===== src/rtl/pll_seq_pkg.sv =====
// Shared types and default constants for the PLL lock sequencer.
package pll_seq_pkg;

    localparam int DEF_RST_HOLD_CYCLES     = 16;
    localparam int DEF_LOCK_STABLE_CYCLES  = 1024;
    localparam int DEF_LOCK_TIMEOUT_CYCLES = 65536;
    localparam int DEF_MAX_RETRIES         = 7;

    localparam logic [2:0] HOLD_ENC   = 3'd0;
    localparam logic [2:0] WAIT_ENC   = 3'd1;
    localparam logic [2:0] STABLE_ENC = 3'd2;
    localparam logic [2:0] RUN_ENC    = 3'd3;
    localparam logic [2:0] FAIL_ENC   = 3'd4;

    typedef enum logic [2:0] {
        S_HOLD      = HOLD_ENC,
        S_WAIT_LOCK = WAIT_ENC,
        S_STABLE    = STABLE_ENC,
        S_RUN       = RUN_ENC,
        S_FAIL      = FAIL_ENC
    } state_t;

    function automatic int max3(input int a, input int b, input int c);
        int m;
        m = (a > b) ? a : b;
        return (m > c) ? m : c;
    endfunction

    function automatic logic [3:0] sat_inc(input logic [3:0] v);
        return (v == 4'hF) ? 4'hF : v + 4'd1;
    endfunction

endpackage


===== src/rtl/sync_2ff.sv =====
// One-bit two-flop synchronizer; cleared only by the block reset input.
module sync_2ff (
    input  logic clock,
    input  logic reset,
    input  logic d,
    output logic q
);

    logic meta;

    always_ff @(posedge clock) begin
        if (reset) begin
            meta <= 1'b0;
            q    <= 1'b0;
        end else begin
            meta <= d;
            q    <= meta;
        end
    end

endmodule


===== src/rtl/pll_lock_sequencer.sv =====
// PLL reset/lock sequencer: HOLD -> WAIT_LOCK -> STABLE -> RUN with retries.
// Define PLL_SEQ_RETRY_LIMIT_EN to enable the FAIL state after MAX_RETRIES.
module pll_lock_sequencer
    import pll_seq_pkg::*;
#(
    parameter int RST_HOLD_CYCLES     = DEF_RST_HOLD_CYCLES,
    parameter int LOCK_STABLE_CYCLES  = DEF_LOCK_STABLE_CYCLES,
    parameter int LOCK_TIMEOUT_CYCLES = DEF_LOCK_TIMEOUT_CYCLES,
    parameter int MAX_RETRIES         = DEF_MAX_RETRIES
) (
    input  logic       clock,
    input  logic       reset,
    input  logic       pll_locked,
    input  logic       relock_req,
    output logic       pll_rst,
    output logic       out_reset,
    output logic       ready,
    output logic [3:0] retry_count,
    output logic       fail
);

    localparam int MAX_CYC = max3(RST_HOLD_CYCLES, LOCK_STABLE_CYCLES,
                                  LOCK_TIMEOUT_CYCLES);
    localparam int CW = $clog2(MAX_CYC) + 1;

    localparam logic [CW-1:0] HOLD_LAST   = CW'(RST_HOLD_CYCLES - 1);
    localparam logic [CW-1:0] STABLE_LAST = CW'(LOCK_STABLE_CYCLES - 1);
    localparam logic [CW-1:0] TO_LAST     = CW'(LOCK_TIMEOUT_CYCLES - 1);
    localparam logic [3:0]    RETRY_LIMIT = 4'(MAX_RETRIES);

`ifdef PLL_SEQ_RETRY_LIMIT_EN
    localparam bit LIMIT_EN = 1'b1;
`else
    localparam bit LIMIT_EN = 1'b0;
`endif

    state_t        state;
    state_t        state_nxt;
    logic [CW-1:0] cnt;
    logic [CW-1:0] cnt_nxt;
    logic [3:0]    retry_nxt;
    logic          lock_s;

    sync_2ff u_sync (
        .clock (clock),
        .reset (reset),
        .d     (pll_locked),
        .q     (lock_s)
    );

    always_comb begin
        state_nxt = state;
        retry_nxt = retry_count;
        if (relock_req) begin
            state_nxt = S_HOLD;
            if (LIMIT_EN) retry_nxt = '0;
        end else begin
            unique case (state)
                S_HOLD: begin
                    if (cnt == HOLD_LAST) state_nxt = S_WAIT_LOCK;
                end
                S_WAIT_LOCK: begin
                    if (lock_s) begin
                        state_nxt = S_STABLE;
                    end else if (cnt == TO_LAST) begin
                        retry_nxt = sat_inc(retry_count);
                        state_nxt = (LIMIT_EN && retry_nxt >= RETRY_LIMIT)
                                  ? S_FAIL : S_HOLD;
                    end
                end
                S_STABLE: begin
                    if (!lock_s)                state_nxt = S_WAIT_LOCK;
                    else if (cnt == STABLE_LAST) state_nxt = S_RUN;
                end
                S_RUN: begin
                    if (!lock_s) state_nxt = S_HOLD;
                end
                S_FAIL: begin
                    state_nxt = S_FAIL;
                end
                default: begin
                    state_nxt = S_HOLD;
                end
            endcase
        end
        // Counter restarts on every transition and on any relock request
        if (relock_req || state_nxt != state) cnt_nxt = '0;
        else if (&cnt)                        cnt_nxt = cnt;
        else                                  cnt_nxt = cnt + CW'(1);
    end

    always_ff @(posedge clock) begin
        if (reset) begin
            state       <= S_HOLD;
            cnt         <= '0;
            retry_count <= '0;
            pll_rst     <= 1'b1;
            out_reset   <= 1'b1;
            ready       <= 1'b0;
            fail        <= 1'b0;
        end else begin
            state       <= state_nxt;
            cnt         <= cnt_nxt;
            retry_count <= retry_nxt;
            pll_rst     <= (state_nxt == S_HOLD) || (state_nxt == S_FAIL);
            out_reset   <= (state_nxt != S_RUN);
            ready       <= (state_nxt == S_RUN);
            fail        <= (state_nxt == S_FAIL);
        end
    end

endmodule


===== config.mk =====
export PLATFORM = ihp-sg13g2
export DESIGN_NAME = pll_lock_sequencer
export DESIGN_NICKNAME = d
export VERILOG_FILES = /design/src/rtl/pll_seq_pkg.sv /design/src/rtl/sync_2ff.sv /design/src/rtl/pll_lock_sequencer.sv
export SDC_FILE = /design/constraint.sdc
export NUM_CORES = 1
export LEC_CHECK = 0
export BUFFER_PORTS_ARGS = -buffer_cell sg13g2_buf_2
export CORE_UTILIZATION = 45
export CTS_CLUSTER_DIAMETER = 100
export DETAILED_ROUTE_END_ITERATION = 10
export GPL_TIMING_DRIVEN = 0
export PLACE_DENSITY = 0.66
export SLEW_MARGIN = 20
export SYNTH_ARGS = -nofsm -noshare
export SYNTH_HDL_FRONTEND = slang
export SYNTH_SLANG_ARGS = --single-unit

===== constraint.sdc =====
create_clock -name clock -period 1.59 [get_ports clock]
set_input_delay 0.159 -clock clock [delete_from_list [all_inputs] [get_ports clock]]
set_output_delay 0.159 -clock clock [all_outputs]
set_load 0.005 [all_outputs]

===== ihp-sg13g2_excerpts/config.mk =====
# From ihp-sg13g2/config.mk (excerpt)
# A value set with ?= is a default, which the design's own settings replace.
export DONT_USE_CELLS += \
sg13g2_lgcp_1 \
sg13g2_sighold \
sg13g2_slgcp_1 \
sg13g2_dfrbp_2
export IO_PLACER_V ?= Metal2
export IO_PLACER_H ?= Metal3
export MIN_ROUTING_LAYER    ?= Metal2
export MAX_ROUTING_LAYER    ?= Metal5

===== ihp-sg13g2_excerpts/tech.lef =====
# From ihp-sg13g2/lef/sg13g2_tech.lef (excerpt)
LAYER Metal2
  TYPE ROUTING ;
  DIRECTION VERTICAL ;
  PITCH 0.48 ;
  WIDTH 0.20 ;
END Metal2
LAYER Metal3
  TYPE ROUTING ;
  DIRECTION HORIZONTAL ;
  PITCH 0.42 ;
  WIDTH 0.20 ;
END Metal3
LAYER Metal4
  TYPE ROUTING ;
  DIRECTION VERTICAL ;
  PITCH 0.48 ;
  WIDTH 0.20 ;
END Metal4
LAYER Metal5
  TYPE ROUTING ;
  DIRECTION HORIZONTAL ;
  PITCH 0.42 ;
  WIDTH 0.20 ;
END Metal5
# From ihp-sg13g2/lef/sg13g2_stdcell.lef (excerpt)
SITE CoreSite
  CLASS CORE ;
  SIZE 0.48 BY 3.78 ;
END CoreSite

===== ihp-sg13g2_excerpts/setRC.tcl =====
# From ihp-sg13g2/setRC.tcl (excerpt)
# kohm/um and pF/um, for estimates until the routed wires are extracted.
set_layer_rc -layer Metal2 -resistance 2.53519E-03 -capacitance 1.69121E-04
set_layer_rc -layer Metal3 -resistance 1.54329E-03 -capacitance 1.82832E-04
set_layer_rc -layer Metal4 -resistance 6.31424E-04 -capacitance 1.66454E-04
set_layer_rc -layer Metal5 -resistance 6.84051E-04 -capacitance 8.57431E-05
set_wire_rc -signal -resistance 2.07259E-03 -capacitance 1.73072E-04
set_wire_rc -clock -resistance 2.48603E-03 -capacitance 1.44812E-04

===== ihp-sg13g2_excerpts/cells.lib =====
/* Excerpt of the cell library that the flow read, with its values unchanged. It holds, for a
   selection of cell families, the type with the most total area after synthesis. Some cells of the
   worst setup path after layout are included. Some of that path's arcs have their delay table, in
   full. The other tables are samples, cut to their first index points. Other cells, attributes and
   tables are omitted. */
/* ihp-sg13g2/lib/sg13g2_stdcell_typ_1p20V_25C.lib */
library (sg13g2_stdcell_typ_1p20V_25C) {
  delay_model : table_lookup;
  capacitive_load_unit (1,pf);
  leakage_power_unit : "1pW";
  time_unit : "1ns";
  voltage_unit : "1V";
  nom_temperature : 25;
  nom_voltage : 1.2;
  operating_conditions (sg13g2_stdcell_typ_1p20V_25C) {
    process : 1;
    temperature : 25;
    voltage : 1.2;
  }
  power_lut_template (POWER_7x7ds1) {
    variable_1 : input_transition_time;
    variable_2 : total_output_net_capacitance;
  }
  lu_table_template (TIMING_DELAY_7x7ds1) {
    variable_1 : input_net_transition;
    variable_2 : total_output_net_capacitance;
  }
  power_lut_template (passive_POWER_7x1ds1) {
    variable_1 : input_transition_time;
  }
  cell (sg13g2_a21oi_1) {
    area : 9.072;
    cell_leakage_power : 114.477;
    pin (Y) {
      direction : "output";
      function : "!((A1*A2)+B1)";
    }
    pin (A1) {
      direction : "input";
      capacitance : 0.00301392;
      rise_capacitance : 0.00298592;
      fall_capacitance : 0.00304192;
    }
    pin (A2) {
      direction : "input";
      capacitance : 0.00304949;
      rise_capacitance : 0.00309582;
      fall_capacitance : 0.00300316;
    }
    pin (B1) {
      direction : "input";
      capacitance : 0.00287829;
      rise_capacitance : 0.0029488;
      fall_capacitance : 0.00280779;
    }
  }
  cell (sg13g2_and4_1) {
    area : 14.5152;
    cell_leakage_power : 151.909;
    pin (X) {
      direction : "output";
      function : "(A*B*C*D)";
    }
    pin (A) {
      direction : "input";
      capacitance : 0.00236977;
      rise_capacitance : 0.0023564;
      fall_capacitance : 0.00238314;
    }
    pin (B) {
      direction : "input";
      capacitance : 0.00249579;
      rise_capacitance : 0.00253026;
      fall_capacitance : 0.00246131;
    }
    pin (C) {
      direction : "input";
      capacitance : 0.00249119;
      rise_capacitance : 0.00253497;
      fall_capacitance : 0.00244741;
    }
    pin (D) {
      direction : "input";
      capacitance : 0.00249915;
      rise_capacitance : 0.00255237;
      fall_capacitance : 0.00244592;
    }
  }
  cell (sg13g2_buf_2) {
    area : 9.072;
    pin (X) {
      direction : "output";
      function : "A";
      timing () {
        related_pin : "A";
        timing_sense : positive_unate;
        timing_type : combinational;
        cell_rise (TIMING_DELAY_7x7ds1) {
          index_1 ("0.0186, 0.0966, 0.174, 0.3294, 0.6408, 1.263, 2.5074");
          index_2 ("0.001, 0.0468, 0.078, 0.1296, 0.216, 0.36, 0.6");
          values ( \
            "0.0560683, 0.126202, 0.169967, 0.241918, 0.362315, 0.562233, 0.895548", \
            "0.0935084, 0.164723, 0.20844, 0.280341, 0.400506, 0.601202, 0.934418", \
            "0.117733, 0.190429, 0.234213, 0.306203, 0.42641, 0.626761, 0.960431", \
            "0.152792, 0.229717, 0.272788, 0.344359, 0.46425, 0.664215, 0.997503", \
            "0.200937, 0.287749, 0.330368, 0.401223, 0.520785, 0.719891, 1.05289", \
            "0.26609, 0.368462, 0.411913, 0.48229, 0.601108, 0.800279, 1.13212", \
            "0.354724, 0.48041, 0.528316, 0.600564, 0.719995, 0.917843, 1.24889" \
          );
        }
      }
    }
    pin (A) {
      direction : "input";
      capacitance : 0.00261926;
      rise_capacitance : 0.002663;
      fall_capacitance : 0.00257552;
    }
  }
  cell (sg13g2_dfrbpq_1) {
    area : 48.9888;
    cell_leakage_power : 510.516;
    pin (Q) {
      direction : "output";
      function : "IQ";
      timing () {
        related_pin : "CLK";
        timing_sense : non_unate;
        timing_type : rising_edge;
        cell_rise (TIMING_DELAY_7x7ds1) {
          index_1 ("0.0186, 0.0966, 0.174, 0.3294, 0.6408, 1.263, 2.5074");
          index_2 ("0.001, 0.0234, 0.039, 0.0648, 0.108, 0.18, 0.3");
          values ( \
            "0.156312, 0.221556, 0.264872, 0.336742, 0.456284, 0.655461, 0.98727", \
            "0.193883, 0.259702, 0.303134, 0.374646, 0.494267, 0.693571, 1.02603", \
            "0.219552, 0.28525, 0.328671, 0.400172, 0.519756, 0.718981, 1.05283", \
            "0.258003, 0.323679, 0.367198, 0.438686, 0.558207, 0.75734, 1.0894", \
            "0.313349, 0.378983, 0.422406, 0.494019, 0.613563, 0.812697, 1.14462", \
            "0.389671, 0.455303, 0.498808, 0.570266, 0.689911, 0.889149, 1.22102", \
            "0.492522, 0.55849, 0.601935, 0.673454, 0.793027, 0.992345, 1.32417" \
          );
        }
      }
    }
    pin (CLK) {
      direction : "input";
      capacitance : 0.00276968;
      rise_capacitance : 0.00296935;
      fall_capacitance : 0.00253673;
      internal_power () {
        rise_power (passive_POWER_7x1ds1) {
          index_1 ("0.0186, 0.0966, 0.174");
          values ( \
            "0.0110468, 0.0106605, 0.0106869" \
          );
        }
      }
    }
    pin (D) {
      direction : "input";
      capacitance : 0.00141962;
      rise_capacitance : 0.00140953;
      fall_capacitance : 0.00142972;
    }
    pin (RESET_B) {
      direction : "input";
      capacitance : 0.00508666;
      rise_capacitance : 0.00509659;
      fall_capacitance : 0.00507838;
    }
    ff (IQ,IQN) {
      clear : "RESET_B'";
      clocked_on : "CLK";
      next_state : "D";
    }
  }
  cell (sg13g2_nand3_1) {
    area : 9.072;
    cell_leakage_power : 87.1848;
    pin (Y) {
      direction : "output";
      function : "!(A*B*C)";
    }
    pin (A) {
      direction : "input";
      capacitance : 0.00287977;
      rise_capacitance : 0.00291574;
      fall_capacitance : 0.0028438;
    }
    pin (B) {
      direction : "input";
      capacitance : 0.00300949;
      rise_capacitance : 0.00311491;
      fall_capacitance : 0.00290407;
    }
    pin (C) {
      direction : "input";
      capacitance : 0.00297917;
      rise_capacitance : 0.00310025;
      fall_capacitance : 0.00285809;
    }
  }
  cell (sg13g2_nand4_1) {
    area : 10.8864;
    pin (Y) {
      direction : "output";
      function : "!(A*B*C*D)";
      timing () {
        related_pin : "A";
        timing_sense : negative_unate;
        timing_type : combinational;
        cell_fall (TIMING_DELAY_7x7ds1) {
          index_1 ("0.0186, 0.0966, 0.174, 0.3294, 0.6408, 1.263, 2.5074");
          index_2 ("0.001, 0.0234, 0.039, 0.0648, 0.108, 0.18, 0.3");
          values ( \
            "0.0571422, 0.23621, 0.358715, 0.560983, 0.899797, 1.46363, 2.40448", \
            "0.0832838, 0.269501, 0.392465, 0.595222, 0.934148, 1.49842, 2.43911", \
            "0.101703, 0.302745, 0.426483, 0.629321, 0.968394, 1.53301, 2.47339", \
            "0.128065, 0.362824, 0.492718, 0.69756, 1.03638, 1.60097, 2.54196", \
            "0.166688, 0.458366, 0.607765, 0.829731, 1.17673, 1.74079, 2.68016", \
            "0.222943, 0.598115, 0.783269, 1.04512, 1.43144, 2.02012, 2.9652", \
            "0.306275, 0.798252, 1.03454, 1.36326, 1.83016, 2.50546, 3.51282" \
          );
        }
      }
    }
    pin (A) {
      direction : "input";
      capacitance : 0.00287103;
      rise_capacitance : 0.00290247;
      fall_capacitance : 0.00283958;
    }
    pin (B) {
      direction : "input";
      capacitance : 0.00301034;
      rise_capacitance : 0.00310698;
      fall_capacitance : 0.00291369;
    }
    pin (C) {
      direction : "input";
      capacitance : 0.00302907;
      rise_capacitance : 0.00313842;
      fall_capacitance : 0.00291972;
    }
    pin (D) {
      direction : "input";
      capacitance : 0.00299934;
      rise_capacitance : 0.00312127;
      fall_capacitance : 0.00287742;
    }
  }
  cell (sg13g2_nor2_1) {
    area : 7.2576;
    cell_leakage_power : 82.9235;
    pin (Y) {
      direction : "output";
      function : "!(A+B)";
      internal_power () {
        related_pin : "B";
        rise_power (POWER_7x7ds1) {
          index_1 ("0.0186, 0.0966");
          index_2 ("0.001, 0.0234, 0.039");
          values ( \
            "0.00214703, 0.00254861, 0.00255102", \
            "0.00206685, 0.00230515, 0.00233929" \
          );
        }
      }
    }
    pin (A) {
      direction : "input";
      capacitance : 0.00304068;
      rise_capacitance : 0.00301218;
      fall_capacitance : 0.00306918;
    }
    pin (B) {
      direction : "input";
      capacitance : 0.00291906;
      rise_capacitance : 0.00299277;
      fall_capacitance : 0.00284534;
    }
  }
}

### Word level (Yosys, flattened, before mapping)

Cells that the tools add are included.

| cells by class | value |
|---|---|
| equal/unequal tests | 12 |
| bitwise operators | 2 |
| add/subtract/negate cells | 2 |
| reductions and logical operators | 7 |
| multiplexer cells | 9 |

Operator list:

| kind | number |
|---|---|
| $mux 3 | 7 |
| $add 17x1->17 const B | 1 |
| $eq 17x10->1 const B | 1 |
| $eq 17x16->1 const B | 1 |
| $eq 17x4->1 const B | 1 |
| $reduce_and 17->1 | 1 |
| $pmux 3 s5 | 1 |
| $eq 3x2->1 const B | 3 |
| $eq 3x3->1 const B | 2 |
| $logic_not 3->1 | 2 |
| $add 4x1->4 const B | 1 |
| $eq 4x4->1 const B | 1 |
| $mux 4 | 1 |
| $reduce_and 4->1 | 1 |
| $eq 3x1->1 const B | 1 |
| $ne 3x2->1 const B | 1 |
| $ne 3x3->1 | 1 |
| $logic_or 1x1->1 | 2 |
| $not 1->1 | 2 |
| $reduce_or 2->1 | 1 |

| word-level totals | value |
|---|---|
| register bits | 30 |
| input port bits | 4 |

### Longest topological paths before layout

| logic depth | value |
|---|---|
| depth in word-level cells | 8 |
| mapped depth | 8 |
| mapped depth without buffers | 5 |

### Cells and area by module

Synthesis repeated with hierarchy kept, for this count alone.

| second synthesis, totals | value |
|---|---|
| cells, all modules | 174 |
| area total of the unflattened synthesis | 2,910.3 um^2 |

Modules (own cells, without submodules):

| module | instances | area an instance (um^2) | sequential area each (um^2) | cells each |
|---|---|---|---|---|
| pll_lock_sequencer | 1 | 2,786.9 | 1,322.7 | 169 |
| sync_2ff | 1 | 123.4 | 98.0 | 5 |

### Worst setup path after synthesis

No wires, ideal clock.

| timing | value |
|---|---|
| kind | flip-flop to flip-flop |
| from | register cnt[10] |
| to | register cnt[0] |
| buffers on the path | 3 |
| cell stages (with the launch flop) | 9 |
| path slack | 328 ps |
| library setup time | 126 ps |
| data arrival time | 1,136 ps |
| clock period less this slack | 1,262 ps |
| cells stage by stage | dfrbpq_1 > buf_8 > and3_1 > nand4_1 > or3_1 > a221oi_1 > buf_4 > buf_8 > a21oi_1 |

| on the way | value |
|---|---|
| cells in the longest elaborated chain, start to end | 8 |
| elaborated cells on any way between the ends | 14 |

RTL lines:

| item | RTL line | RTL |
|---|---|---|
| start, declared | pll_lock_sequencer.sv:39 | `logic [CW-1:0] cnt;` |
| start signal, assigned | pll_lock_sequencer.sv:103 | `cnt <= cnt_nxt;` |
| $eq 17x10->1 or $eq 17x16->1 (tied branches) | pll_lock_sequencer.sv:73, pll_lock_sequencer.sv:65 |  |
| $mux 3 (on tied branches) | pll_lock_sequencer.sv:73, pll_lock_sequencer.sv:65 |  |
| $mux 3 (on tied branches) | pll_lock_sequencer.sv:72, pll_lock_sequencer.sv:63 |  |
| $pmux 3 s5 | pll_lock_sequencer.sv:58 | `unique case (state)` |
| $mux 3 | pll_lock_sequencer.sv:54 | `if (relock_req) begin` |
| $ne 3x3->1 | pll_lock_sequencer.sv:87 | `if (relock_req \|\| state_nxt != state) cnt_nxt = '0;` |
| $logic_or 1x1->1 | pll_lock_sequencer.sv:87 |  |
| $reduce_or 2->1 (no line) | -- |  |

Parallel ways exist; a longest one is shown, timed or not.
A chain may end at the register's enable or synchronous reset.

### Final worst setup path

| timing | value |
|---|---|
| from | register cnt[10] |
| to | register cnt[10] |

Same word-level chain as after synthesis.

### Cells and area after synthesis, for the excerpt's cell types

Instances and area:

| cell type | number | area (um^2) |
|---|---|---|
| dfrbpq_1 | 29 | 1,420.7 |
| nor2_1 | 19 | 137.9 |
| a21oi_1 | 11 | 99.8 |
| nand3_1 | 11 | 99.8 |
| and4_1 | 5 | 72.6 |
| nand4_1 | 6 | 65.3 |
| other types (23) | 90 | 927.1 |
| total | 171 | 2,823.2 |

### Cell delays on the worst setup path of the routed design

Extracted parasitics: loads include the wires, and delays are computed at the effective capacitance, not at the whole load.

| launch | value |
|---|---|
| kind | flip-flop to flip-flop |
| clock arrival at the launching flip-flop | 0.2112 ns |

Arcs:

| cell type | pins | transitions | input wire delay (ns) | slew at the input (ns) | fanout | load capacitance (pF) | cell delay (ns) |
|---|---|---|---|---|---|---|---|
| dfrbpq_1 | CLK->Q | rise->rise | 0.0000 | 0.0335 | 1 | 0.0098 | 0.1893 |
| buf_8 | A->X | rise->rise | 0.0001 | 0.0494 | 3 | 0.0162 | 0.0768 |
| buf_2 | A->X | rise->rise | 0.0002 | 0.0228 | 8 | 0.0378 | 0.1142 |
| and3_1 | A->X | rise->rise | 0.0004 | 0.0857 | 2 | 0.0072 | 0.1384 |
| nand4_1 | A->Y | rise->fall | 0.0001 | 0.0477 | 2 | 0.0079 | 0.1226 |
| or3_1 | C->X | fall->fall | 0.0001 | 0.1262 | 2 | 0.0070 | 0.1705 |
| a221oi_1 | A1->Y | fall->rise | 0.0001 | 0.0459 | 1 | 0.0045 | 0.1478 |
| buf_4 | A->X | rise->rise | 0.0000 | 0.1257 | 2 | 0.0202 | 0.1397 |
| buf_8 | A->X | rise->rise | 0.0005 | 0.0406 | 3 | 0.0158 | 0.0723 |
| buf_4 | A->X | rise->rise | 0.0002 | 0.0222 | 8 | 0.0420 | 0.1057 |
| nor2_1 | A->Y | rise->fall | 0.0011 | 0.0565 | 1 | 0.0056 | 0.0505 |

| at the end point | value |
|---|---|
| data arrival time | 1.5415 ns |
| data required time | 1.6869 ns |
| path slack | 0.1454 ns |

==> impl_metrics.ini <==
[power]
p_per_area_nw_per_um2 = 416
internal-power_mw = 1.21
power_mw = 1.40
vdd_drop_max_mv = 3.01
leakage_nw = 172
combPwrFrac = 0.023
seqPwrFrac = 0.703
p_switching_mw = 0.196
p_clk_frac = 0.275
p_sw_frac = 0.140

[final_layout]
multi_input_area_um2 = 1310
fin_area_um2 = 3370
ff_latch_area_um2 = 1420
n_fill_cell = 340
antenna_cells = 0
final_core_utilization = 0.567
layout_common_cells = dfrbpq_1 (29), tiehi (29), nor2_1 (19)
drive_gt1_frac = 0.130
fin_cells = 230
areaGrowthSynthToFinish_pct = 19.5
fin_nets = 233

[timing]
fmax_mhz = 692
hold_ws_ns = 0.0610
drv_fanout = 0
drv_slew = 0
fin_crit_sh = 0.909
slew-limit-headroom = 0.882
setup_viol = 0
worst_pin_slew_ns = 0.297
rsz0062_at_grt = false
fin_skew_ns = 0.00532
finalSetupTns_ns = 0
hold_violations = 0
period_minus_slack_ns = 1.44
setup_slack_ns = 0.145

[setup_path]
end_kind = flip-flop
critPathMaxFanout = 8
path_cells = buf_8 > buf_2 > and3_1 > nand4_1 > or3_1 > a221oi_1 > buf_4 > buf_8 > buf_4 > nor2_1
cp-start-kind = flip-flop
crit_arrival_ns = 1.54
required_ns = 1.69
slowest_stage = dfrbpq_1
critPathKind = flip-flop to flip-flop
worst_path_largest_cell_delay_ns = 0.19

[routing]
routedWlPerCell_um = 20.0
dr.pass1.iters = 4
postRouteAntennaNets = 0
metal3_length_um = 1870
drtIter0Drc = 106
routed-via-count = 1284
viasPerCell = 5.58
drc = 0
wl_um = 4610
top_layer = Metal4
dr_wl_metal4_um = 62
wl_metal2_um = 2680

[floorplan]
die-height_um = 114
num_rows = 20
start_util = 0.474
coreArea_um2 = 5950
fp.dieW_um = 114
die_area_um2 = 13000
io_pins = 12
taps = 0

[place]
hpwl_um = 3390
io_buffer_count = 10
pre_cts_ws_ns = -0.212
placed_cells = 212
gp_congestion = 0.436
place_area_um2 = 3140

[synthesis]
synth-simple-area-share = 0.327
synth_area_um2 = 2820
synth_cells = 171
synth-xor-area-share = 0.0257
yosys.area.top_type = dfrbpq_1
seq_area_frac_synth = 0.503
synth_compound_area_frac = 0.0733
synthTopCellsByArea = dfrbpq_1 (50%), nor2_1 (4.9%), nor3_1 (4.5%)
synthMuxAreaShare = 0.0263
synth_comb_area_leader = simple AND/OR/NAND/NOR gates
ys_types = 29
synth_warnings = 1
synth_area_per_cell_um2 = 16.5
synth_top_area_frac = 0.503
synth_seq_cells = 29

[clock_tree]
clkSlewWorstSetupHoldPaths_ns = 0.04
cts-root-buf = buf_4
cts_tree = built
ctsHoldBuffers = 0
cts_buffer_depth = 2
htreeDepth = 3
cts_sinks = 29
cts_buffers = 9
clkLatencyLatePin_ns = 0.22

[global_routing]
overflow = 0
grt_pass1_vias = 1244
grt_max_degree = 9
antenna_found_initial = 0
grt_usage = 0.0514
grt_pass1_wl_um = 7230

[worst_hold_path]
hold_class = primary input to flip-flop

[job]
drv_cap = 0

[outcome]
status = finished, final reports clean
[final timing paths]
check              start        endpoint  slack (ns)  cells past startpoint
min                reset  retry_count[0]        0.06                      2
max              cnt[10]         cnt[10]        0.15                     10
max reg2reg      cnt[10]         cnt[10]        0.15                     10
min reg2reg  u_sync.meta        u_sync.q        0.27                      1
[power groups by stage]
stage,combinational [mW],clock [mW],sequential (mW)
after floorplan,0.0222,0,0.996
after global placement,0.0272,0,0.997
after detailed placement,0.0289,0,0.997
after CTS,0.0305,0.397,0.986
after global routing,0.0363,0.430,0.985
final,0.0320,0.386,0.986
[layout make-up]
class | instances | area share
Clock buffer | 9 | 0.0387
Sequential cell | 29 | 0.421
Multi-Input combinational cell | 128 | 0.388
Clock inverter | 3 | 0.00484
Timing Repair Buffer | 19 | 0.0495
Tie cell | 29 | 0.0624
Inverter | 9 | 0.0145
Buffer | 4 | 0.0204
[metal layers]
layer,track usage,vias to the layer above
Metal1,-,719
Metal3,0.0791,14
Metal4,0,0
Metal5,0,-
Metal2,0.133,551
[critical path: cells and delay by family (launching register included)]
kind,cells,cell delay (ns)
buffers and inverters,5,0.51
and+or+nand+nor,4,0.48
DFF,1,0.19
AOI/OAI and AO/OA,1,0.15
[state kept, by name, indices dropped and copies added (netlist names)]
register / cells
cnt: 17
retry_count: 4
state: 2
fail: 1
out_reset: 1
pll_rst: 1
ready: 1
u_sync.meta: 1
u_sync.q: 1
[cells in the mapped netlist]
master,count
o21ai_1,3
a221oi_1,3
nor3_1,14
inv_1,9
and4_1,5
xnor2_1,4
nand2b_1,4
nand2_1,12
buf_8,2
and2_1,5
mux2_1,3
nor4_1,5
a21oi_1,11
nor2_1,19
nand3_1,11
buf_1,1
or3_1,1
nand4_1,6
dfrbpq_1,29
nor2b_1,11
xor2_1,1
tiehi,1
a21o_1,2
nand3b_1,1
and3_1,4
nor4_2,1
mux2_2,1
a22oi_1,1
buf_4,1
[what timing repair did]
| action | CTS | global route |
|---|---|---|
| setup endpoints to repair | 8 | 12 |
| setup buffers | 2 | 4 |
| pin swaps | 1 | 2 |
| gates cloned | 0 | 0 |
| gates resized for setup | 3 | 4 |
[cell families after synthesis]
| kind of cell | after synthesis |
|---|---|
| DFF | 29 |
| xor gates and xnor gates | 5 |
| muxes | 4 |
| buffers and inverters | 13 |
| AOI/OAI and AO/OA | 20 |
| and+or+nand+nor | 99 |
| other | 1 |
No activity file was read; power rests on OpenSTA's default activity.
